**config.mk**
```make
export PLATFORM = asap7
export DESIGN_NAME = pic_int_sequencer_flat
export DESIGN_NICKNAME = d
export VERILOG_FILES = /design/src/rtl/pic_int_sequencer_if.sv /design/src/rtl/pic_int_sequencer.sv /design/src/flat_wrapper.sv
export SDC_FILE = /design/constraint.sdc
export NUM_CORES = 1
export LEC_CHECK = 0
export BUFFER_PORTS_ARGS = -buffer_cell BUFx2_ASAP7_75t_R
export CAP_MARGIN = 40
export CORE_ASPECT_RATIO = 0.8
export CORE_MARGIN = 0.75
export CORE_UTILIZATION = 50
export CORNER = TC
export CTS_CLUSTER_DIAMETER = 25
export DETAILED_ROUTE_END_ITERATION = 16
export PLACE_DENSITY = 0.79
export SYNTH_ARGS = -nofsm -noshare
export SYNTH_HDL_FRONTEND = slang
export SYNTH_SLANG_ARGS = --single-unit
```
**constraint.sdc**
```tcl
# times in ps, capacitances in fF
create_clock -name clk -period 1265 [get_ports clk]
set_input_delay 63.25 -clock clk [delete_from_list [all_inputs] [get_ports clk]]
set_output_delay 63.25 -clock clk [all_outputs]
set_load 2 [all_outputs]
```
**src/rtl/pic_int_sequencer_if.sv**
```systemverilog
// Bus bundle between the PIC interrupt sequencer and its neighbours:
// IRR/IMR inputs, ICW/OCW control, the INTA handshake and the vector bus.
interface pic_int_sequencer_if;
  logic [7:0] IRR;
  logic [7:0] Mask;
  logic [4:0] vector_base;
  logic       aeoi;
  logic       rot_aeoi;
  logic       eoi_valid;
  logic       eoi_specific;
  logic [2:0] eoi_level;
  logic       eoi_rotate;
  logic       inta_n;
  logic       INT;
  logic [7:0] irr_clear;
  logic [7:0] ISR;
  logic [7:0] data_out;
  logic       data_oe;

  modport slave (
    input  IRR, Mask, vector_base, aeoi, rot_aeoi,
    input  eoi_valid, eoi_specific, eoi_level, eoi_rotate, inta_n,
    output INT, irr_clear, ISR, data_out, data_oe
  );

  modport master (
    output IRR, Mask, vector_base, aeoi, rot_aeoi,
    output eoi_valid, eoi_specific, eoi_level, eoi_rotate, inta_n,
    input  INT, irr_clear, ISR, data_out, data_oe
  );
endinterface

```
**src/rtl/pic_int_sequencer.sv**
```systemverilog
// 8259-style interrupt sequencer: rotating priority resolution against ISR,
// two-pulse INTA handshake, ISR set/clear (EOI and AEOI) and vector output.
module pic_int_sequencer #(
  parameter logic [2:0] RESET_LOWEST = 3'd7
) (
  input logic              clk,
  input logic              reset_n,
  pic_int_sequencer_if.slave bus
);

  typedef enum logic [2:0] {S_IDLE, S_REQ, S_ACK1, S_GAP, S_ACK2} state_t;

  state_t     r_state, w_state_n;
  logic       r_int, w_int_n;
  logic [7:0] r_irr_clear, w_irr_clear_n;
  logic [7:0] r_isr, w_isr_n;
  logic [7:0] r_data_out, w_data_out_n;
  logic       r_data_oe, w_data_oe_n;
  logic [2:0] r_lowest, w_lowest_n;
  logic [2:0] r_level, w_level_n;
  logic       r_spur, w_spur_n;
  logic       r_inta_prev;

  logic [7:0] w_req, w_isr_set, w_isr_clr;
  logic [2:0] w_pend_hi, w_isr_hi;
  logic       w_pending, w_fall, w_rise;

  // Position in the priority order; 0 is the level just after 'low'.
  function automatic logic [2:0] f_rank(input logic [2:0] lvl, input logic [2:0] low);
    return lvl - low - 3'd1;
  endfunction

  // Highest-priority set bit; scanning from the far end lets the nearest win.
  function automatic logic [2:0] f_top(input logic [7:0] v, input logic [2:0] low);
    logic [2:0] idx;
    f_top = low;
    for (int i = 8; i >= 1; i--) begin
      idx = low + 3'(i);
      if (v[idx]) f_top = idx;
    end
  endfunction

  function automatic logic [7:0] f_onehot(input logic [2:0] lvl);
    return 8'd1 << lvl;
  endfunction

  always_comb begin
    w_req     = bus.IRR & ~bus.Mask;
    w_pend_hi = f_top(w_req, r_lowest);
    w_isr_hi  = f_top(r_isr, r_lowest);
    w_pending = (|w_req) &&
                (~|r_isr || (f_rank(w_pend_hi, r_lowest) < f_rank(w_isr_hi, r_lowest)));
    w_fall    = r_inta_prev & ~bus.inta_n;
    w_rise    = ~r_inta_prev & bus.inta_n;
  end

  always_comb begin
    w_state_n     = r_state;
    w_int_n       = 1'b0;
    w_irr_clear_n = '0;
    w_data_out_n  = r_data_out;
    w_data_oe_n   = r_data_oe;
    w_level_n     = r_level;
    w_spur_n      = r_spur;
    w_lowest_n    = r_lowest;
    w_isr_set     = '0;
    w_isr_clr     = '0;

    case (r_state)
      S_IDLE: begin
        if (w_pending) begin
          w_state_n = S_REQ;
          w_int_n   = 1'b1;
        end
      end
      S_REQ: begin
        w_int_n = 1'b1;
        if (w_fall) begin
          w_int_n   = 1'b0;
          w_state_n = S_ACK1;
          if (w_pending) begin
            w_level_n     = w_pend_hi;
            w_spur_n      = 1'b0;
            w_isr_set     = f_onehot(w_pend_hi);
            w_irr_clear_n = f_onehot(w_pend_hi);
          end else begin
            w_level_n = 3'd7;
            w_spur_n  = 1'b1;
          end
        end
      end
      S_ACK1: begin
        if (w_rise) w_state_n = S_GAP;
      end
      S_GAP: begin
        if (w_fall) begin
          w_state_n    = S_ACK2;
          w_data_out_n = {bus.vector_base, r_level};
          w_data_oe_n  = 1'b1;
        end
      end
      S_ACK2: begin
        if (w_rise) begin
          w_state_n    = S_IDLE;
          w_data_out_n = '0;
          w_data_oe_n  = 1'b0;
          if (bus.aeoi && !r_spur) begin
            w_isr_clr = f_onehot(r_level);
            if (bus.rot_aeoi) w_lowest_n = r_level;
          end
        end
      end
      default: w_state_n = S_IDLE;
    endcase

    // EOI sits after AEOI so its rotation takes precedence.
    if (bus.eoi_valid) begin
      if (bus.eoi_specific) begin
        w_isr_clr = w_isr_clr | f_onehot(bus.eoi_level);
        if (bus.eoi_rotate) w_lowest_n = bus.eoi_level;
      end else if (|r_isr) begin
        w_isr_clr = w_isr_clr | f_onehot(w_isr_hi);
        if (bus.eoi_rotate) w_lowest_n = w_isr_hi;
      end
    end

    w_isr_n = (r_isr & ~w_isr_clr) | w_isr_set;
  end

  always_ff @(posedge clk) begin
    if (!reset_n) begin
      r_state     <= S_IDLE;
      r_int       <= 1'b0;
      r_irr_clear <= '0;
      r_isr       <= '0;
      r_data_out  <= '0;
      r_data_oe   <= 1'b0;
      r_lowest    <= RESET_LOWEST;
      r_level     <= 3'd0;
      r_spur      <= 1'b0;
      r_inta_prev <= 1'b1;
    end else begin
      r_state     <= w_state_n;
      r_int       <= w_int_n;
      r_irr_clear <= w_irr_clear_n;
      r_isr       <= w_isr_n;
      r_data_out  <= w_data_out_n;
      r_data_oe   <= w_data_oe_n;
      r_lowest    <= w_lowest_n;
      r_level     <= w_level_n;
      r_spur      <= w_spur_n;
      r_inta_prev <= bus.inta_n;
    end
  end

  assign bus.INT       = r_int;
  assign bus.irr_clear = r_irr_clear;
  assign bus.ISR       = r_isr;
  assign bus.data_out  = r_data_out;
  assign bus.data_oe   = r_data_oe;

endmodule

```
**src/flat_wrapper.sv**
```systemverilog
// flat-port wrapper written by rule: the top's interface ports become plain ports
module pic_int_sequencer_flat 
#(
  parameter logic [2:0] RESET_LOWEST = 3'd7
)
  (clk, reset_n, bus_IRR, bus_Mask, bus_vector_base, bus_aeoi, bus_rot_aeoi, bus_eoi_valid, bus_eoi_specific, bus_eoi_level, bus_eoi_rotate, bus_inta_n, bus_INT, bus_irr_clear, bus_ISR, bus_data_out, bus_data_oe);
  pic_int_sequencer_if bus_i ();
  input logic clk;
  input logic reset_n;
  input wire logic [$bits(bus_i.IRR)-1:0] bus_IRR;
  input wire logic [$bits(bus_i.Mask)-1:0] bus_Mask;
  input wire logic [$bits(bus_i.vector_base)-1:0] bus_vector_base;
  input wire logic [$bits(bus_i.aeoi)-1:0] bus_aeoi;
  input wire logic [$bits(bus_i.rot_aeoi)-1:0] bus_rot_aeoi;
  input wire logic [$bits(bus_i.eoi_valid)-1:0] bus_eoi_valid;
  input wire logic [$bits(bus_i.eoi_specific)-1:0] bus_eoi_specific;
  input wire logic [$bits(bus_i.eoi_level)-1:0] bus_eoi_level;
  input wire logic [$bits(bus_i.eoi_rotate)-1:0] bus_eoi_rotate;
  input wire logic [$bits(bus_i.inta_n)-1:0] bus_inta_n;
  output wire logic [$bits(bus_i.INT)-1:0] bus_INT;
  output wire logic [$bits(bus_i.irr_clear)-1:0] bus_irr_clear;
  output wire logic [$bits(bus_i.ISR)-1:0] bus_ISR;
  output wire logic [$bits(bus_i.data_out)-1:0] bus_data_out;
  output wire logic [$bits(bus_i.data_oe)-1:0] bus_data_oe;
  assign bus_i.IRR = bus_IRR;
  assign bus_i.Mask = bus_Mask;
  assign bus_i.vector_base = bus_vector_base;
  assign bus_i.aeoi = bus_aeoi;
  assign bus_i.rot_aeoi = bus_rot_aeoi;
  assign bus_i.eoi_valid = bus_eoi_valid;
  assign bus_i.eoi_specific = bus_eoi_specific;
  assign bus_i.eoi_level = bus_eoi_level;
  assign bus_i.eoi_rotate = bus_eoi_rotate;
  assign bus_i.inta_n = bus_inta_n;
  assign bus_INT = bus_i.INT;
  assign bus_irr_clear = bus_i.irr_clear;
  assign bus_ISR = bus_i.ISR;
  assign bus_data_out = bus_i.data_out;
  assign bus_data_oe = bus_i.data_oe;
  pic_int_sequencer #(.RESET_LOWEST(RESET_LOWEST)) u_core (.clk(clk), .reset_n(reset_n), .bus(bus_i));
endmodule
```
==> results of run 1 <==
==> area by class of cell <==
| type | instances | area (um^2) | share of cell area |
|---|---|---|---|
| Clock buffer | 7 | 1.06 | 0.0169 |
| Clock inverter | 1 | 0.0729 | 0.00115 |
| Inverter | 71 | 3.16 | 0.0501 |
| Multi-Input combinational cell | 392 | 41.7 | 0.660 |
| Sequential cell | 37 | 10.8 | 0.171 |
| Tap cell | 70 | 2.04 | 0.0323 |
| Timing Repair Buffer | 59 | 4.33 | 0.0686 |
==> kinds of logic after synthesis <==
family          Yosys count  synth area share
compound gates          150             0.311
xor+xnor                 15            0.0415
fa+ha+maj                 1           0.00352
buf+inv                  97            0.0962
flops                    37             0.186
simple gates            226             0.362
==> worst min-delay path by stage <==
stage                       start                  to  slack (ps)
CTS                    bus_inta_n  u_core.r_inta_prev          33
global placement    u_core.r_spur       u_core.r_spur          66
global route           bus_inta_n  u_core.r_inta_prev          32
floorplan           u_core.r_spur       u_core.r_spur          63
finish                 bus_inta_n  u_core.r_inta_prev          33
detailed placement  u_core.r_spur       u_core.r_spur          67
==> registers in the layout (all words and copies together) (netlist names) <==
signal                flops
u_core.r_inta_prev        1
u_core.bus.data_oe        1
u_core.r_level            3
u_core.bus.ISR            8
u_core.r_spur             1
u_core.r_lowest           3
u_core.r_state            3
u_core.bus.irr_clear      8
u_core.bus.INT            1
u_core.bus.data_out       8
==> report_power, final <==
group          total [mW]  switching [mW]  internal [mW]
Sequential         0.0424         0.00378         0.0386
Combinational      0.0912          0.0521         0.0391
Clock              0.0289          0.0122         0.0168
==> placed cells by master (no fill, tap or decap), types with 3 or more instances in the layout <==
cell type	count
AND2x2	40
AND3x1	28
AND3x2	4
AND4x1	17
AND5x1	7
AO21x1	35
AO221x1	5
AO22x1	7
AO32x1	7
AO33x2	4
AOI211x1	6
AOI21x1	16
AOI221x1	5
AOI22x1	3
BUFx2	57
BUFx4	5
DFFHQNx1	36
INVx1	68
NAND2x1	37
NAND3x1	4
NOR2x1	26
NOR3x1	3
OA211x2	27
OA21x2	17
OAI21x1	8
OAI22x1	3
OR2x2	16
OR3x1	34
OR4x1	8
XNOR2x2	12
XOR2x2	3
==> metal layers <==
metal,GRT usage,part of all wire,vias to the layer above
M7,0,0,-
M6,0,0,0
M4,0.0215,0.12,41
M2,0.274,0.38,2700
M5,0.0165,0.018,0
M1,-,-,1958
M3,0.217,0.48,398
==> per-stage QoR <==
stage	hold slack, ps	power, mW	instance area, um^2
2_1_floorplan	63.3	0.126	58.0
3_3_place_gp	66.0	0.132	62.0
3_5_place_dp	66.7	0.134	62.0
4_1_cts	32.9	0.162	63.1
5_1_grt	32.0	0.168	63.1
6_report	33.1	0.163	63.1
==> flow_metrics.tcl, run 1 <==
set metrics [dict create \
    cp-start-kind "flop" \
    die_w_um 13.5 \
    drt_pre_antenna_iters 3 \
    clkTransAtPathRegs_ps 23 \
    post_synth.cell_area_avg_um2 0.110 \
    port_buffers 57 \
    drive_gt1_frac 0.356 \
    cts_num_sinks 37 \
    setup_tns_ps 0 \
    synth.top_cell.area_share 0.186 \
    layout_setup_ws_ps 463 \
    crit_type "flop to flop" \
    ctsHoldBuffers 0 \
    worstPathMaxFanout 45 \
    path_cells "BUFx3 > INVx2 > OR3x1 > AO33x2 > AO221x1 > OA211x2 > OA21x2 > OAI21x1 > AND3x1 > OA31x2 > INVx1 > FAx1 > NAND2x1 > OA31x2 > OA21x2 > AOI211x1 > OAI21x1 > AND3x2 > AND4x1" \
    synth_most_common_cell "INVx1" \
    overflow 0 \
    startpoint "u_core.r_lowest[0]" \
    drt_wl_total_mm 1.34 \
    n_antenna_cell 0 \
    maxClockFrequency_ghz 1.25 \
    ir_drop_uv 944 \
    crit_end "u_core.bus.irr_clear[7]" \
    num_io_pins 58 \
    routabilityCongestion 0.582 \
    outcome "finished, final reports clean" \
    fp-row-count 35 \
    clock_skew_ps 2.98 \
    cts_tree "built" \
    reg2reg_from "u_core.r_lowest[0]" \
    synth_cell_types 44 \
    ant_nets 0 \
    leakagePower_nw 56.1 \
    drtIter0Drc 163 \
    die_area_um2 151 \
    syn-num-nets 559 \
    root_buffer "BUFx4" \
    cp-end-kind "flop" \
    cp.depth 19 \
    rr_worst_depth 19 \
    setup_violations 0 \
    vias_per_cell 8.00 \
    arrival_ps 847 \
    initial_utilization 0.512 \
    post_cts_resized 0 \
    dp_slack_ps 467 \
    worstMarginPinSlew_ps 167 \
    slew_violations 0 \
    dr_wl_m4_um 162 \
    post_layout_nonfiller_instances 637 \
    yosys.area.top_type "DFFHQNx1" \
    die_y_um 11.1 \
    remaining_drc_errors 0 \
    synth_area_um2 58.0 \
    netlist_instances 526 \
    synthArstFlopShare 0 \
    synth_commonest_cells "68 x INVx1, 40 x AND2x2, 37 x DFFHQNx1, 37 x NAND2x1, 35 x AO21x1" \
    grt_pass1_vias 4553 \
    ys.flop_type "DFFHQNx1" \
    fillers 608 \
    critPathSlowestCell "FAx1" \
    ys_ff_latch 37 \
    nets 599 \
    grt_pass1_wl_mm 2.18 \
    insertion_delay_ps 56 \
    postCtsSetupRepairBufs 0 \
    hold_viol_final 0 \
    utilization 0.557 \
    clk_path_buf_depth 2 \
    hp-class "primary input to flop" \
    vias 5097 \
    synth_warnings 1 \
    rsz0062_at_grt "no" \
    ys_top_cells_by_area "DFFHQNx1 19%, AND2x2 6.0%, NAND2x1 5.6%" \
    path_buf_inv 3 \
    relSlewSlack 0.477 \
    syn_to_final_growth_pct 8.79 \
    dp_hpwl_mm 1.04 \
    period_share 0.634 \
    ys_seq_area_frac 0.186 \
    drt-m2-wl_um 513 \
    gr-usage-all-layers 0.110 \
    required_ps 1309 \
    core_um2 113 \
    max_stage_delay_ps 82 \
    power_density_nw_per_um2 2570 \
    cp_top_family "compound AO/OA/AOI/OAI gates" \
    wl_per_cell_um 2.11 \
    drv_cap 0 \
    grt_max_degree 52 \
    period_minus_slack_ps 802 \
    r2r_slack_ps 463 \
    route.m3.wl_um 640 \
    dp.cells 629 \
    h-tree-depth 2 \
    rr_endpoint "u_core.bus.irr_clear[7]" \
    hold_depth 2 \
    cts_made_buffers 5 \
]
Power figures use the tool's default switching activity.
==> inputs of run 2 (changes only) <==
- clock period: 1265 -> 740 ps (I/O delays scaled with it)
==> run 2 against run 1 <==
  * Global-route usage shrank 0.15 points
  * Register-to-register slack lost 440 ps
  * Cell area is essentially flat
  * Sequential power grew 72%
  * Routed wire length grew 1.3%
  * Non-clock buffer count grew 4
  * Die area is the same
  * Cell count grew 0.63%
  * Setup slack lost 440 ps
  * Via count grew 1.3%
  * Clock power grew 25%
  * Total power grew 63%
  * Critical path type unchanged
  * Critical endpoint is now u_core.bus.irr_clear[4]
  * Largest cell class unchanged
  * Highest routed layer unchanged
==> flow_metrics.tcl, run 2 (synthesis results as in run 1) <==
set metrics [dict create \
    slew_violations 0 \
    period_share 0.968 \
    layout_setup_ws_ps 23.5 \
    clock_skew_ps 3.05 \
    drtIter0Drc 151 \
    die_area_um2 151 \
    utilization 0.558 \
    period_minus_slack_ps 716 \
    vias_per_cell 8.06 \
    design_area_um2 63.2 \
    cts_num_sinks 37 \
    grt_pass1_wl_mm 2.12 \
    startpoint "u_core.r_lowest[0]" \
    final_common_cell "INVx1" \
    post_layout_nonfiller_instances 641 \
    gr-usage-all-layers 0.108 \
    leakagePower_nw 56.2 \
    path_cells "BUFx6f > OR3x1 > AO33x2 > AO221x1 > OA211x2 > OA21x2 > OAI21x1 > AND3x1 > OA31x2 > INVx1 > FAx1 > NAND2x1 > OA31x2 > OA21x2 > AOI211x1 > OAI21x1 > AND3x2 > AND3x2" \
    core_um2 113 \
    grt_pass1_vias 4607 \
    hold_viol_final 0 \
    num_io_pins 58 \
    p_total_mw 0.265 \
    mostFrequentLayoutCells "68 x INVx1, 58 x BUFx2, 40 x AND2x2" \
    cp-start-kind "flop" \
    post_cts_resized 0 \
    worstMarginPinSlew_ps 123 \
    postCtsSetupRepairBufs 0 \
    cts_tree "built" \
    dp_slack_ps 24.5 \
    crit_type "flop to flop" \
    port_buffers 57 \
    arrival_ps 760 \
    drt_wl_total_mm 1.36 \
    remaining_drc_errors 0 \
    hold_start "bus_inta_n" \
    syn_to_final_growth_pct 8.87 \
    dp_hpwl_mm 1.08 \
    placed_area_um2 62.4 \
    dp.cells 633 \
    wl_per_cell_um 2.12 \
    maxClockFrequency_ghz 1.40 \
    hp-class "primary input to flop" \
    drt_pre_antenna_iters 4 \
    reg2reg_from "u_core.r_lowest[0]" \
    vias 5165 \
    fillers 598 \
    rsz0062_at_grt "no" \
    fp-row-count 35 \
    nets 603 \
    routabilityCongestion 0.597 \
    setup_violations 0 \
    insertion_delay_ps 55 \
    required_ps 783 \
    ir_drop_uv 1330 \
    die_w_um 13.5 \
    overflow 0 \
    clkTransAtPathRegs_ps 23 \
    clk_path_buf_depth 2 \
    worstPathMaxFanout 37 \
    outcome "finished, final reports clean" \
    whs_ps 6.61 \
    ctsHoldBuffers 0 \
    ant_nets 0 \
    drive_gt1_frac 0.361 \
    h-tree-depth 2 \
    power_density_nw_per_um2 4190 \
    max_stage_delay_ps 87 \
    drv_cap 0 \
    cp-end-kind "flop" \
    initial_utilization 0.512 \
    die_y_um 11.1 \
    cts_made_buffers 5 \
    critPathSlowestCell "FAx1" \
    relSlewSlack 0.616 \
    grt_max_degree 40 \
    n_antenna_cell 0 \
    setup_tns_ps 0 \
    root_buffer "BUFx4" \
]
## run 2: per-layer routing
metal | track usage | routed length [um] | vias to the layer above
M1 | - | - | 1966
M6 | 0 | 0 | 0
M4 | 0.0242 | 162 | 50
M5 | 0.0213 | 30 | 0
M2 | 0.271 | 527 | 2741
M7 | 0 | 0 | -
M3 | 0.207 | 638 | 408
## run 2: path summary, 6_finish.rpt
check                                               end  slack (ps)  cells after the start
worst min-delay path                 u_core.r_inta_prev           7                      2
worst max register to register  u_core.bus.irr_clear[4]          24                     18
worst min register to register            u_core.r_spur          67                      2
worst max-delay path            u_core.bus.irr_clear[4]          24                     18
## run 2: area by class of cell
class                      count  area, um^2  share of cell area
inverter                      71        3.16              0.0501
sequential                    37        10.8               0.171
timing repair buffer          63        4.74              0.0750
clock buffer                   7       0.700              0.0111
tap                           70        2.04              0.0323
multi-input combinational    392        41.7               0.659
clock inverter                 1      0.0729             0.00115
## run 2: where the power goes
group	switching [mW]	total, mW	internal (mW)	leakage, nW
Clock	0.0196	0.0362	0.0166	0.878
Sequential	0.00688	0.0729	0.0660	8.19
Combinational	0.0885	0.156	0.0673	47.1
Total	0.115	0.265	0.150	56.2
## run 2: critical path, delay by kind of cell (launching register included)
| family | cells | cell delay (ps) |
|---|---|---|
| AO/OA/AOI/OAI | 10 | 283 |
| adder cells (fa/ha/maj) | 1 | 87 |
| buffers and inverters | 2 | 62 |
| flip-flops | 1 | 66 |
| AND/OR/NAND/NOR | 5 | 202 |
==> inputs of run 3 (changes only) <==
- ABC_AREA: not set -> 1
- TNS_END_PERCENT: not set -> 100
==> run 3 against run 2 <==
  * Critical endpoint is now u_core.r_level[2]
  * Register-to-register slack improved by 39 ps
  * Largest power group unchanged
  * Combinational power rose by 26%
  * Via count decreased by 5.3%
  * Total power rose by 25%
  * Synthesized cell count grew 9.7%
  * Clock skew is 0.25 ps higher
==> flow_metrics.tcl, run 3 <==
set metrics [dict create \
    wl_per_cell_um 1.88 \
    outcome "finished, final reports clean" \
    vias 4892 \
    period_minus_slack_ps 677 \
    gr-usage-all-layers 0.106 \
    cp-end-kind "flop" \
    relSlewSlack 0.660 \
    ctsHoldBuffers 0 \
    arrival_ps 722 \
    power_density_nw_per_um2 4960 \
    synth.top_cell.area_share 0.177 \
    drv_cap 0 \
    cts_num_sinks 37 \
    routabilityCongestion 0.576 \
    utilization 0.560 \
    slew_violations 0 \
    period_share 0.915 \
    synth_cell_types 40 \
    synth_area_um2 60.9 \
    netlist_instances 577 \
    fillers 624 \
    grt_max_degree 29 \
    overflow 0 \
    drt_pre_antenna_iters 3 \
    clock_skew_ps 3.30 \
    cp-start-kind "flop" \
    post_synth.cell_area_avg_um2 0.106 \
    drtIter0Drc 101 \
    setup_violations 0 \
    ys_ff_latch 37 \
    root_buffer "BUFx4" \
    hp-class "primary input to flop" \
    crit_type "flop to flop" \
    n_antenna_cell 0 \
    worstPathMaxFanout 13 \
    multiInputGateArea_um2 43.1 \
    path_cells "BUFx3 > XNOR2x2 > NAND2x1 > AOI21x1 > AOI21x1 > OA21x2 > XOR2x2 > OA211x2 > NOR2x1 > OAI21x1 > AOI21x1 > FAx1 > NOR3x1 > OAI21x1 > NOR2x1 > OAI21x1 > OR2x2 > OA21x2" \
    ys_top_cells_by_area "DFFHQNx1 18%, OAI21x1 12%, NAND2x1 9.0%" \
    mostFrequentLayoutCells "96 x INVx1, 63 x NAND2x1, 62 x NOR2x1" \
    die_w_um 13.8 \
    die_y_um 11.4 \
    power_frac_comb 0.593 \
    yosys.area.top_type "DFFHQNx1" \
    syn-num-nets 610 \
    syn_to_final_growth_pct 9.93 \
    postCtsSetupRepairBufs 0 \
    fp-row-count 36 \
    startpoint "u_core.r_lowest[0]" \
    ys.flop_type "DFFHQNx1" \
    reg2reg_from "u_core.r_lowest[0]" \
    switching_share 0.453 \
    grt_pass1_wl_mm 2.19 \
    cts_made_buffers 5 \
    initial_utilization 0.509 \
    final_common_cell "INVx1" \
    clkPwrFrac 0.175 \
    required_ps 785 \
    power_frac_seq 0.232 \
    regArea_um2 10.8 \
    ant_nets 0 \
    maxClockFrequency_ghz 1.48 \
    cts_tree "built" \
    drt_wl_total_mm 1.32 \
    h-tree-depth 2 \
    num_io_pins 58 \
    power.switching_mw 0.151 \
    die_area_um2 157 \
    synthArstFlopShare 0 \
    dp_hpwl_mm 1.10 \
    clk_path_buf_depth 2 \
    insertion_delay_ps 56 \
    synth_warnings 1 \
    hold_start "bus_inta_n" \
    vias_per_cell 6.98 \
    worstMarginPinSlew_ps 109 \
    clkTransAtPathRegs_ps 24 \
    remaining_drc_errors 0 \
    p_int_mw 0.182 \
    ir_drop_uv 1370 \
    ys_seq_area_frac 0.177 \
    post_cts_resized 0 \
    grt_pass1_vias 4750 \
    port_buffers 57 \
    synth_commonest_cells "96 x INVx1, 63 x NAND2x1, 62 x NOR2x1" \
    hold_viol_final 0 \
    max_stage_delay_ps 87 \
    leakagePower_nw 60.0 \
    nets 661 \
    setup_tns_ps 0 \
    rsz0062_at_grt "no" \
    drive_gt1_frac 0.269 \
    synth_most_common_cell "INVx1" \
    core_um2 120 \
    critPathSlowestCell "FAx1" \
]
==> run 3: critical path, delay by kind of cell, from the launching register on <==
kind | cells | cell delay (ps)
buffers and inverters | 1 | 41
adders and majority gates | 1 | 87
AOI/OAI and AO/OA | 9 | 231
xor gates and xnor gates | 2 | 93
DFF | 1 | 69
and+or+nand+nor | 5 | 141
==> run 3: path summary, 6_finish.rpt <==
check,to,slack [ps],cells after the start
worst max-delay path,u_core.r_level[2],63,18
worst min-delay path,u_core.r_inta_prev,3,3
worst max register to register,u_core.r_level[2],63,18
worst min register to register,u_core.r_spur,67,2
==> run 3: cells by family after synthesis <==
group / after synthesis / synth area share
AND/OR/NAND/NOR: 218 / 0.334
adder cells (fa/ha/maj): 3 / 0.00766
AO/OA/AOI/OAI: 184 / 0.339
buffers and inverters: 125 / 0.115
flip-flops: 37 / 0.177
XOR/XNOR: 10 / 0.0263
==> run 3: per-layer routing <==
metal | track usage | vias to the layer above | wire, um
M7 | 0 | - | 0
M6 | 0 | 0 | 0
M5 | 0.0207 | 2 | 31
M4 | 0.0282 | 46 | 137
M3 | 0.222 | 296 | 630
M2 | 0.239 | 2584 | 519
M1 | - | 1964 | -
==> run 3: layout make-up <==
type	instances	area share
clock buffers	8	0.0202
inverters	106	0.0729
multi-input cells	415	0.644
flip-flops and latches	37	0.161
well taps	72	0.0313
repair buffers	63	0.0707
==> run 3: power by group through the flow <==
stage                     clock network, mW  logic (mW)  registers [mW]
final                                0.0582       0.197          0.0772
after detailed placement                  0       0.196          0.0798
after floorplan                           0       0.177          0.0784
after CTS                            0.0584       0.197          0.0771
after global routing                 0.0603       0.206          0.0775
after global placement                    0       0.193          0.0795
==> run 3: stage by stage <==
step                      cells  hold WS [ps]  setup WS (ps)  power [mW]  cell area [um^2]
after floorplan             577          44.8            110       0.256              60.9
after global placement      693          64.9           79.0       0.272              65.6
after detailed placement    693          65.3           64.8       0.276              65.6
after CTS                   701          3.47           64.5       0.332              67.0
after global routing        701          4.02           38.3       0.344              67.0
final                       701          3.17           63.0       0.332              67.0
